`src/rtl/cqc_wr_handler.sv`:
```
// CQC write handler: consumes WR_CQ_CXT packets from the CEU command demux,
// checks the head and the packet length, assembles the data beats into one
// CQ context and issues a single write to context storage.
// Malformed packets are drained and counted, never written.
module cqc_wr_handler #(
    parameter int         HEAD_WIDTH = 128,
    parameter int         DATA_WIDTH = 256,
    parameter int         CXT_BEATS  = 2,
    parameter int         ADDR_WIDTH = 32,
    parameter int         CQN_WIDTH  = 24,
    parameter int         CQ_NUM     = 65536,
    parameter logic [3:0] CMD_WR_CQC = 4'h3
) (
    input  logic                            clk,
    input  logic                            rst_n,
    input  logic                            cqc_req_valid,
    input  logic [HEAD_WIDTH-1:0]           cqc_req_head,
    input  logic                            cqc_req_last,
    input  logic [DATA_WIDTH-1:0]           cqc_req_data,
    output logic                            cqc_req_ready,
    input  logic [ADDR_WIDTH-1:0]           cxt_base,
    output logic                            cxt_wr_valid,
    output logic [ADDR_WIDTH-1:0]           cxt_wr_addr,
    output logic [DATA_WIDTH*CXT_BEATS-1:0] cxt_wr_data,
    input  logic                            cxt_wr_ready,
    output logic [15:0]                     wr_cnt,
    output logic [15:0]                     err_cnt
);

    localparam int CXT_BYTES = DATA_WIDTH * CXT_BEATS / 8;
    localparam int CXT_WIDTH = DATA_WIDTH * CXT_BEATS;
    localparam int BCNT_W    = $clog2(CXT_BEATS + 1);

    // One extra bit so CQ_NUM itself is representable next to a CQN field.
    localparam logic [CQN_WIDTH:0] CQ_LIMIT = (CQN_WIDTH + 1)'(CQ_NUM);

    typedef enum logic [1:0] {
        IDLE    = 2'd0,
        COLLECT = 2'd1,
        DRAIN   = 2'd2,
        ISSUE   = 2'd3
    } state_e;

    state_e                  state_q, state_d;
    logic [BCNT_W-1:0]       beat_cnt_q, beat_cnt_d;
    logic                    rst_done_q;
    logic                    valid_q;
    logic [ADDR_WIDTH-1:0]   addr_q;
    logic [15:0]             wr_cnt_q;
    logic [15:0]             err_cnt_q;

    // Payload storage: CQN of the packet in flight and the assembled beats.
    logic [CQN_WIDTH-1:0]    cqn_q;
    logic [DATA_WIDTH-1:0]   slot_q [CXT_BEATS];
    logic [CXT_WIDTH-1:0]    cxt_flat;

    logic                    xfer;
    logic [3:0]              head_op;
    logic [CQN_WIDTH-1:0]    head_cqn;
    logic                    head_ok;
    logic [BCNT_W-1:0]       beat_cnt_inc;
    logic                    last_beat_slot;
    logic [BCNT_W-1:0]       wr_slot;
    logic                    slot_we;
    logic [CQN_WIDTH-1:0]    cqn_src;
    logic [ADDR_WIDTH-1:0]   issue_addr;
    logic                    enter_issue;
    logic                    err_inc;
    logic                    wr_inc;
    logic                    unused_head;

    // Only the opcode and the CQN field of the head carry meaning here.
    assign unused_head = ^cqc_req_head[HEAD_WIDTH-5:CQN_WIDTH];

    assign head_op  = cqc_req_head[HEAD_WIDTH-1 -: 4];
    assign head_cqn = cqc_req_head[CQN_WIDTH-1:0];
    assign head_ok  = (head_op == CMD_WR_CQC) && ({1'b0, head_cqn} < CQ_LIMIT);

    // Ready is a pure function of state; it stays low until the first edge
    // after reset release so no beat is taken while the block is settling.
    assign cqc_req_ready = rst_done_q && (state_q != ISSUE);
    assign xfer          = cqc_req_valid && cqc_req_ready;

    assign beat_cnt_inc   = beat_cnt_q + BCNT_W'(1);
    assign last_beat_slot = (beat_cnt_inc == BCNT_W'(CXT_BEATS));

    // The head beat always lands in slot 0; later beats follow beat_cnt.
    assign wr_slot = (state_q == IDLE) ? '0 : beat_cnt_q;
    assign slot_we = xfer && ((state_q == IDLE) || (state_q == COLLECT));

    // With single-beat contexts ISSUE is entered straight from IDLE, before
    // the CQN has been latched, so take it from the live head in that case.
    assign cqn_src     = (state_q == IDLE) ? head_cqn : cqn_q;
    assign issue_addr  = cxt_base + (ADDR_WIDTH'(cqn_src) * ADDR_WIDTH'(CXT_BYTES));
    assign enter_issue = (state_d == ISSUE) && (state_q != ISSUE);

    // Next-state, beat counting and counter-event decode.
    always_comb begin
        state_d    = state_q;
        beat_cnt_d = beat_cnt_q;
        err_inc    = 1'b0;
        wr_inc     = 1'b0;

        case (state_q)
            IDLE: begin
                if (xfer) begin
                    beat_cnt_d = BCNT_W'(1);
                    if (!head_ok) begin
                        err_inc = 1'b1;
                        state_d = cqc_req_last ? IDLE : DRAIN;
                    end else if (cqc_req_last) begin
                        if (CXT_BEATS == 1) begin
                            state_d = ISSUE;
                        end else begin
                            // Head arrived alone: packet too short.
                            err_inc = 1'b1;
                            state_d = IDLE;
                        end
                    end else begin
                        state_d = COLLECT;
                    end
                end
            end

            COLLECT: begin
                if (xfer) begin
                    beat_cnt_d = beat_cnt_inc;
                    if (last_beat_slot) begin
                        if (cqc_req_last) begin
                            state_d = ISSUE;
                        end else begin
                            // Context is full but the packet continues:
                            // discard what was assembled and drain the rest.
                            err_inc = 1'b1;
                            state_d = DRAIN;
                        end
                    end else if (cqc_req_last) begin
                        err_inc = 1'b1;
                        state_d = IDLE;
                    end
                end
            end

            DRAIN: begin
                if (xfer && cqc_req_last) begin
                    state_d = IDLE;
                end
            end

            ISSUE: begin
                if (cxt_wr_ready) begin
                    wr_inc  = 1'b1;
                    state_d = IDLE;
                end
            end

            default: begin
                state_d = IDLE;
            end
        endcase

        if (state_d == IDLE) begin
            beat_cnt_d = '0;
        end
    end

    // Control state, write request and counters; cleared by reset.
    always_ff @(posedge clk or negedge rst_n) begin
        if (!rst_n) begin
            state_q    <= IDLE;
            beat_cnt_q <= '0;
            rst_done_q <= 1'b0;
            valid_q    <= 1'b0;
            addr_q     <= '0;
            wr_cnt_q   <= '0;
            err_cnt_q  <= '0;
        end else begin
            state_q    <= state_d;
            beat_cnt_q <= beat_cnt_d;
            rst_done_q <= 1'b1;
            valid_q    <= (state_d == ISSUE);
            if (enter_issue) begin
                addr_q <= issue_addr;
            end
            if (wr_inc) begin
                wr_cnt_q <= wr_cnt_q + 16'd1;
            end
            if (err_inc && (err_cnt_q != 16'hFFFF)) begin
                err_cnt_q <= err_cnt_q + 16'd1;
            end
        end
    end

    // Payload capture; no reset needed because nothing reads it before a
    // full context has been written into it.
    always_ff @(posedge clk) begin
        if (xfer && (state_q == IDLE)) begin
            cqn_q <= head_cqn;
        end
        for (int i = 0; i < CXT_BEATS; i++) begin
            if (slot_we && (wr_slot == BCNT_W'(i))) begin
                slot_q[i] <= cqc_req_data;
            end
        end
    end

    // Flatten the slots into the context word, beat 0 in the LSBs.
    always_comb begin
        cxt_flat = '0;
        for (int i = 0; i < CXT_BEATS; i++) begin
            cxt_flat[i*DATA_WIDTH +: DATA_WIDTH] = slot_q[i];
        end
    end

    // Data is gated by valid so the output reads zero after reset without
    // having to clear the whole context buffer.
    assign cxt_wr_valid = valid_q;
    assign cxt_wr_addr  = addr_q;
    assign cxt_wr_data  = valid_q ? cxt_flat : '0;
    assign wr_cnt       = wr_cnt_q;
    assign err_cnt      = err_cnt_q;

endmodule

```
`config.mk`:
```
export PLATFORM = ihp-sg13g2
export DESIGN_NAME = cqc_wr_handler
export DESIGN_NICKNAME = d
export VERILOG_FILES = /design/src/rtl/cqc_wr_handler.sv
export SDC_FILE = /design/constraint.sdc
export NUM_CORES = 1
export LEC_CHECK = 0
export ABC_CLOCK_PERIOD_IN_PS = 2800
export BUFFER_PORTS_ARGS = -buffer_cell sg13g2_buf_4
export CAP_MARGIN = 20
export CORE_ASPECT_RATIO = 0.9
export CORE_MARGIN = 20
export CORE_UTILIZATION = 52
export CTS_BUF_LIST = sg13g2_buf_16
export CTS_CLUSTER_DIAMETER = 200
export DETAILED_ROUTE_END_ITERATION = 6
export PLACE_DENSITY_LB_ADDON = 0.3
export REMOVE_ABC_BUFFERS = 1
export SKIP_LAST_GASP = 1
export SLEW_MARGIN = 40
export SYNTH_ARGS = -nofsm -noshare
export SYNTH_HDL_FRONTEND = slang
export SYNTH_SLANG_ARGS = --single-unit
export TNS_END_PERCENT = 20
```
`constraint.sdc`:
```
create_clock -name clk -period 2.8 [get_ports clk]
set_input_delay 0 -clock clk [delete_from_list [all_inputs] [get_ports clk]]
set_output_delay 0 -clock clk [all_outputs]
set_load 0.02 [all_outputs]
```
# After elaboration in Yosys (flattened, before gate mapping)
# Memory sizes are Yosys's and may differ from the RTL's.
# Cells that the tools add are included.
[word_totals] regBits=94 latch_bits=0 mem_bits_rw=512 mem_bits_ro=0 elab_cells=76 mem_count=1
[mem_list] name="slot_q" words=2 width=256 rd=2 rd_ports_with_merged_regs=0 write_ports=1 line="54" text="logic [DATA_WIDTH-1:0] slot_q [CXT_BEATS];"
[classes] n_addsub=4 multipliers=0 div_mod_pow=0 magnitude_cmp=1 eq_ne=11 n_shift=0 n_mux=34 bitwise_logic=0 n_reduce_logical=17
[ops] op="$mux W512" n=1
[ops] op="$mux W256" n=1
[ops] op="$reduce_or A256 Y1" n=1
[ops] op="$add A16 B1 Y16 const B" n=2
[ops] op="$add A32 B30 Y32" n=1
[ops] op="$lt A24 B17 Y1 const B" n=1
[ops] op="$mux W2" n=12
[ops] op="$mux W24" n=1
[ops] op="$mux W1" n=16
[ops] op="$ne A16 B16 Y1 const B" n=1
[ops] op="$logic_and A1 B1 Y1" n=10
[ops] op="$eq A2 B2 Y1 const B" n=4
[ops] op="$pmux W2 S4" n=1
[ops] op="$logic_not A2 Y1" n=3
[ops] op="$ne A3 B2 Y1 const B" n=2
[ops] op="$eq A2 B1 Y1 const B" n=2
[ops] op="$eq A4 B2 Y1 const B" n=1
[ops] op="$pmux W2 S2" n=1
[ops] op="$reduce_and A3 Y1" n=1
[ops] op="$reduce_bool A3 Y1" n=1
[ops] op="$add A2 B1 Y2 const B" n=1
[ops] op="$ne A2 B2 Y1 const B" n=1
[ops] op="$pmux W1 S2" n=1
[ops] op="$logic_or A1 B1 Y1" n=1

# Logic depth before layout (Yosys ltp)
# Gate-level depths: netlist of the first run.
[logic_depth] depth_word=9 ltp_mapped=20 ltp_nobuf=13

# Worst setup path before layout of the first run
# No wires, ideal clock.
[synth_timing] kind="register to register" from="register state_q[0]" to="register addr_q[31], in the netlist cxt_wr_addr[31]" setup_ps=128 arrival_ps=2118 setup_slack_ps=553 path_stages_with_launch=19 path_buffers=5 period_less_slack_ps=2247 path_cell_list="dfrbpq_1 -> buf_8 -> or2_1 -> buf_4 -> buf_16 -> mux2_1 -> buf_2 -> xor2_1 -> nand4_1 -> a221oi_1 -> nand3b_1 -> a21oi_2 -> or3_1 -> buf_4 -> a221oi_1 -> nor4_2 -> nor3_2 -> xnor2_1 -> o21ai_1"
[synth_between] elab_chain_len=8 word_cells_on_any_way=19 classes_between="add/sub: 1; eq/ne: 5; mux: 8; reduce/logical: 5"
[synth_rtl] item="start, declared" line="44" text="state_e state_q, state_d;"
[synth_rtl] item="start signal, assigned" line="178" text="state_q <= state_d;"
[synth_rtl] item="branches (longest 8 deep; another with $add A32 B30 Y32)"
[synth_rtl] item="end signal, assigned" line="183" text="addr_q <= issue_addr;"
[synth_rtl] item="end, declared" line="48" text="logic [ADDR_WIDTH-1:0] addr_q;"
# Several ways; the timed one is not identified.
# A chain may end at the register's enable or synchronous reset.

# Worst setup path in the final report of the first run
[layout_timing] from="register state_q[1]" to="register addr_q[30], in the netlist cxt_wr_addr[30]"
# Same word-level chain as after synthesis.

==> impl_metrics.tcl, run 1 <==
set metrics [dict create \
    status "complete, but fails checks" \
    failed_checks "fanout limit" \
    cts_inserted_buffers 93 \
    crit_arrival_ns 2.95 \
    hold_viol 0 \
    hold_depth 4 \
    gr-usage-metal4_pct 2.27 \
    firstDrtPassIters 5 \
    cts_max_level 4 \
    fin_util_pct 80.4 \
    wl_per_cell_um 36.4 \
    dp_cells 3746 \
    pin_count 999 \
    grt_util_all_layers_pct 15.5 \
    max-vdd-ir-drop_uv 7190 \
    synth_top_area_share_pct 59.1 \
    setup_viol 0 \
    fin_ws_ns 0.0652 \
    multi_input_area_mm2 0.0190 \
    synth_top_area_cell "dfrbpq_1" \
    drt_iter0_drc 1701 \
    rsz0062_at_grt "yes" \
    cp.buffers_inverters 1 \
    path_max_fanout 8 \
    dp_slack_ns 0.110 \
    cellLeakagePower_nw 2030 \
    ys_types 35 \
    grt_use_metal2_pct 42.2 \
    max_freq_mhz 366 \
    clkSinkCount 606 \
    synth_seq_area_share_pct 59.1 \
    cp.depth 14 \
    final_cells 4152 \
    cts_tree "done" \
    die_y_um 335 \
    worstSetupPathType "register to register" \
    cts.path.max_buffers 3 \
    wl_um 151000 \
    post-route-period-util_pct 97.7 \
    crit_path_top_delay_cell "a221oi_1" \
    cp-end-kind "register" \
    maxSlewViolCount 0 \
    root_buffer "buf_16" \
    start_util_pct 52.7 \
    clock_latency_ns 0.34 \
    gr-max-usage-layer "Metal2" \
    detail-route-antenna-nets 0 \
    core_area_mm2 0.0953 \
    tns_ns 0 \
    fin_crit_ns 2.73 \
    holdWs_ns 0.0522 \
    path_cells "or2_1, buf_1, mux2_1, nand2b_1, and2_1, a221oi_1, nand3b_1, a21oi_2, or3_1, a221oi_1, or3_1, a21oi_1, o21ai_1, a21o_1" \
    drv_fanout 1 \
    vias 24100 \
    power_density_mw_per_mm2 317 \
    worstPathRequired_ns 3.01 \
    cp_top_family "simple AND/OR/NAND/NOR gates" \
    skew_ns 0.0128 \
    first_global_vias 24700 \
    place_congestion 0.607 \
    dieArea_mm2 0.123 \
    antenna_found_initial 3 \
    syn_inst 2278 \
    fin_nets 4569 \
    port_buffers 898 \
    nFillCells 3008 \
    place_hpwl_um 113000 \
    worst_pin_slew_ns 0.291 \
    relSlewSlack_pct 88.4 \
    synthToLayoutAreaGrowth_pct 52.6 \
    use_metal3_pct 20.4 \
    reg2reg_depth 14 \
    tap-cell-count 0 \
    max_stage_delay_ns 0.28 \
    drive_above_1_share_pct 24.4 \
    grt_max_degree 17 \
    rows 77 \
    min_path_type "input pin to register" \
    final_common_cell "buf_4" \
    die_x_um 368 \
    gr-total-overflow 0 \
    synth-seq-cells 606 \
    worstSetupStartpointType "register" \
    ys_warn_count 1 \
    drcViolationCount 0 \
    regArea_mm2 0.0297 \
    vias_per_cell 5.81 \
    cap_violations 0 \
    avgSynthCellArea_um2 22.1 \
    layout_common_cells "buf_4 (898), dfrbpq_1 (606), mux2_1 (567)" \
    mappedNetlistArea_mm2 0.0502 \
    grt_pass1_wl_um 215000 \
    cts.reportedPaths.clkPinSlew_ns 0.03 \
    synth_area_leaders "dfrbpq_1 (59%), mux2_1 (20%), and2_1 (9.5%)" \
]
## worst min-delay path: cells and delay by family
family	cells	cell delay [ns]
XOR/XNOR	2	0.16
multiplexers	1	0.12
buffers and inverters	1	0.06
## worst paths after layout
path / start / end / slack (ns)
setup / recovery: state_q[1] / cxt_wr_addr[30] / 0.07
hold / removal: cxt_base[22] / cxt_wr_addr[22] / 0.05
setup reg to reg: state_q[1] / cxt_wr_addr[30] / 0.07
hold reg to reg: wr_cnt[15] / wr_cnt[15] / 0.28
max in group asynchronous: rst_n / cxt_wr_addr[21] / 1.55
min in group asynchronous: rst_n / wr_cnt[7] / 0.27
## area by class of cell
type                       count  area share (%)
antenna                        1         0.00710
clock buffer                  97            5.74
clock inverter                 1         0.00947
inverter                      25           0.178
multi-input combinational   1472            24.8
sequential                   606            38.7
tie                          537            5.08
timing repair buffer        1413            25.5
## logic make-up (layout without fill, tap and decap cells)
kind of cell              count (synthesis)  after routing  synth area share [%]
other                                     1            538                0.0144
DFF                                     606            606                  59.1
muxes                                   568            568                  20.5
buffers and inverters                   199           1536                  3.11
and+or+nand+nor                         743            743                  13.3
AOI/OAI and AO/OA                        92             92                  1.91
xor gates and xnor gates                 69             69                  1.99
## per-layer routing
layer	vias to the layer above	wire length, µm
Metal1	11400	-
Metal2	11800	83500
Metal3	995	55900
Metal4	16	11900
Metal5	-	85
## synthesized netlist by cell type (all sizes together)
cell type / count
a22oi: 3
mux2: 568
nor2b: 5
buf: 174
nand2: 69
inv: 25
or3: 5
nand4: 8
nor2: 38
nand2b: 11
and3: 7
o21ai: 45
nor3: 21
tiehi: 1
xor2: 19
and4: 3
nand3: 24
and2: 527
nor4: 14
xnor2: 50
a221oi: 10
a21o: 11
a21oi: 23
or2: 7
nand3b: 4
dfrbpq: 606
## power breakdown
| part | switching [mW] | internal (mW) | total (mW) |
|---|---|---|---|
| clock | 2.66 | 5.03 | 7.70 |
| sequential | 0.559 | 13.5 | 14.0 |
| combinational | 1.08 | 1.52 | 2.61 |
## registers in the layout, indices dropped and copies added, names as in the netlist
| signal | cells |
|---|---|
| cxt_wr_valid | 1 |
| rst_done_q | 1 |
| cxt_wr_addr | 32 |
| err_cnt | 16 |
| state_q | 2 |
| slot_q | 512 |
| cqn_q | 24 |
| wr_cnt | 16 |
| beat_cnt_q | 2 |
## through the flow
step	area, µm²	power, mW
finish	76600	24.3
global route	76600	24.9
CTS	76600	24.1
detailed placement	67200	16.2
global placement	67200	16.1
floorplan	52700	15.7
## timing repair
action / in CTS / in global routing
setup endpoints to repair: 0 / 4
hold buffers: 304 / 0
hold endpoints to repair: 572 / 0
resized for setup: 0 / 0
setup buffers: 0 / 3
(Power assumes the default switching activity.)
==> inputs of run 2 (changes only) <==
- CORE_UTILIZATION: 52 -> 50
==> impl_metrics.tcl, run 2 (same netlist as run 1, synthesis figures left out) <==
set metrics [dict create \
    fin_nets 4570 \
    cts_inserted_buffers 93 \
    gr-total-overflow 0 \
    cp-end-kind "register" \
    fin_ws_ns 0.159 \
    wl_um 151000 \
    max_stage_delay_ns 0.28 \
    clkSinkCount 606 \
    vias 24200 \
    synthToLayoutAreaGrowth_pct 52.7 \
    cp_top_family "simple AND/OR/NAND/NOR gates" \
    relSlewSlack_pct 86.2 \
    drive_above_1_share_pct 24.7 \
    dp_slack_ns 0.0687 \
    wl_per_cell_um 36.5 \
    path_max_fanout 8 \
    cp.buffers_inverters 3 \
    maxSlewViolCount 0 \
    cpMostUsedCell "nand4_1" \
    first_global_vias 24700 \
    cap_violations 0 \
    dieArea_mm2 0.127 \
    root_buffer "buf_16" \
    nFillCells 3334 \
    worst_pin_slew_ns 0.346 \
    gr-max-usage-layer "Metal2" \
    path_cells "buf_1, buf_1, nor4_1, a21o_1, nor4_2, nand4_1, a221oi_1, buf_2, nand3b_1, a21oi_2, or3_1, nand4_1, nand4_1, nor2_1, or3_1, nand3_1" \
    grt_use_metal2_pct 41.1 \
    crit_arrival_ns 2.86 \
    largest_reg_flops 512 \
    port_buffers 898 \
    clock_latency_ns 0.34 \
    use_metal3_pct 19.2 \
    place_congestion 0.573 \
    top_register "slot_q" \
    final_area_mm2 0.0767 \
    cellLeakagePower_nw 2200 \
    drt_iter0_drc 1789 \
    max-vdd-ir-drop_uv 7890 \
    gr-usage-metal4_pct 1.82 \
    max_freq_mhz 379 \
    grt_util_all_layers_pct 15.0 \
    hold_viol 0 \
    worstPathRequired_ns 3.02 \
    place_area_mm2 0.0673 \
    start_util_pct 51.1 \
    failed_checks "fanout limit" \
    layout_common_cells "buf_4 (902), dfrbpq_1 (606), mux2_1 (567)" \
    worstSetupPathType "register to register" \
    fin_util_pct 78.0 \
    cts_max_level 4 \
    grt_pass1_wl_um 214000 \
    fin_crit_ns 2.64 \
    rows 78 \
    firstDrtPassIters 5 \
    grt_max_degree 17 \
    tns_ns 0 \
    die_y_um 341 \
    pin_count 999 \
    tap-cell-count 0 \
    cts.path.max_buffers 3 \
    cts_tree "done" \
    skew_ns 0.0137 \
    detail-route-antenna-nets 0 \
    min_path_type "input pin to register" \
    core_area_mm2 0.0984 \
    setup_viol 0 \
    drcViolationCount 0 \
    rsz0062_at_grt "yes" \
    cts.reportedPaths.clkPinSlew_ns 0.03 \
    die_x_um 374 \
    power_density_mw_per_mm2 317 \
    place_hpwl_um 113000 \
    antenna_found_initial 1 \
    post-route-period-util_pct 94.3 \
    vias_per_cell 5.84 \
    drv_fanout 1 \
    crit_path_top_delay_cell "nand4_1" \
    status "complete, but fails checks" \
    worstSetupStartpointType "register" \
    final_common_cell "buf_4" \
]
run 2: changes by cell type in the layout (fill, tap and decap cells not counted):
cell,previous run,this run
buf_8,0,2
buf_4,898,902
buf_1,207,193
buf_2,4,13
run 2: tightest hold or removal path, delay by kind of cell:
kind	cells	cell delay (ns)
buf+inv	1	0.06
mux	1	0.13
xor+xnor	2	0.15
run 2: layout make-up:
cell class                      count  area, µm²  share of cell area, %
Clock buffer                       97       4400                   5.73
Sequential cell                   606      29700                   38.7
Tie cell                          537       3900                   5.08
Timing Repair Buffer             1414      19600                   25.6
Multi-Input combinational cell   1472      19000                   24.7
Antenna cell                        1       5.44                0.00709
Inverter                           25        136                  0.177
Clock inverter                      1       7.26                0.00946
run 2: metal layers:
layer   part of all wire, %  wire length [µm]
Metal3                   36             54600
Metal2                   57             86200
Metal4                  7.0             10600
Metal5               0.0079                12
run 2: report_power, final:
| part | internal (mW) | switching, mW |
|---|---|---|
| Sequential | 13.5 | 0.562 |
| Combinational | 1.51 | 1.09 |
| Clock | 5.03 | 2.68 |
| Total | 20.0 | 4.32 |
run 2: final timing paths:
check	cells past startpoint	slack [ns]	to	startpoint
setup / recovery	16	0.16	cxt_wr_addr[27]	state_q[0]
hold / removal	4	0.04	cxt_wr_addr[22]	cxt_base[22]
setup reg to reg	16	0.16	cxt_wr_addr[27]	state_q[0]
hold reg to reg	2	0.28	cxt_wr_addr[7]	cxt_wr_addr[7]
max in group asynchronous	5	1.69	cxt_wr_addr[0]	rst_n
min in group asynchronous	2	0.29	beat_cnt_q[0]	rst_n
run 2: metrics by stage:
step	instances	power [mW]	hold slack (ns)
final	4153	24.3	0.0423
after global routing	4153	24.9	0.0106
after CTS	4149	24.2	0.00464
after detailed placement	3747	16.2	0.182
after global placement	3747	16.1	0.181
after floorplan	2640	15.7	0.0956
run 2: timing repair:
item | 4_1_cts | 5_1_grt
setup buffers | 0 | 3
endpoints found under the hold margin | 567 | 0
setup endpoints to repair | 0 | 6
hold buffers | 304 | 0
resized for setup | 0 | 1
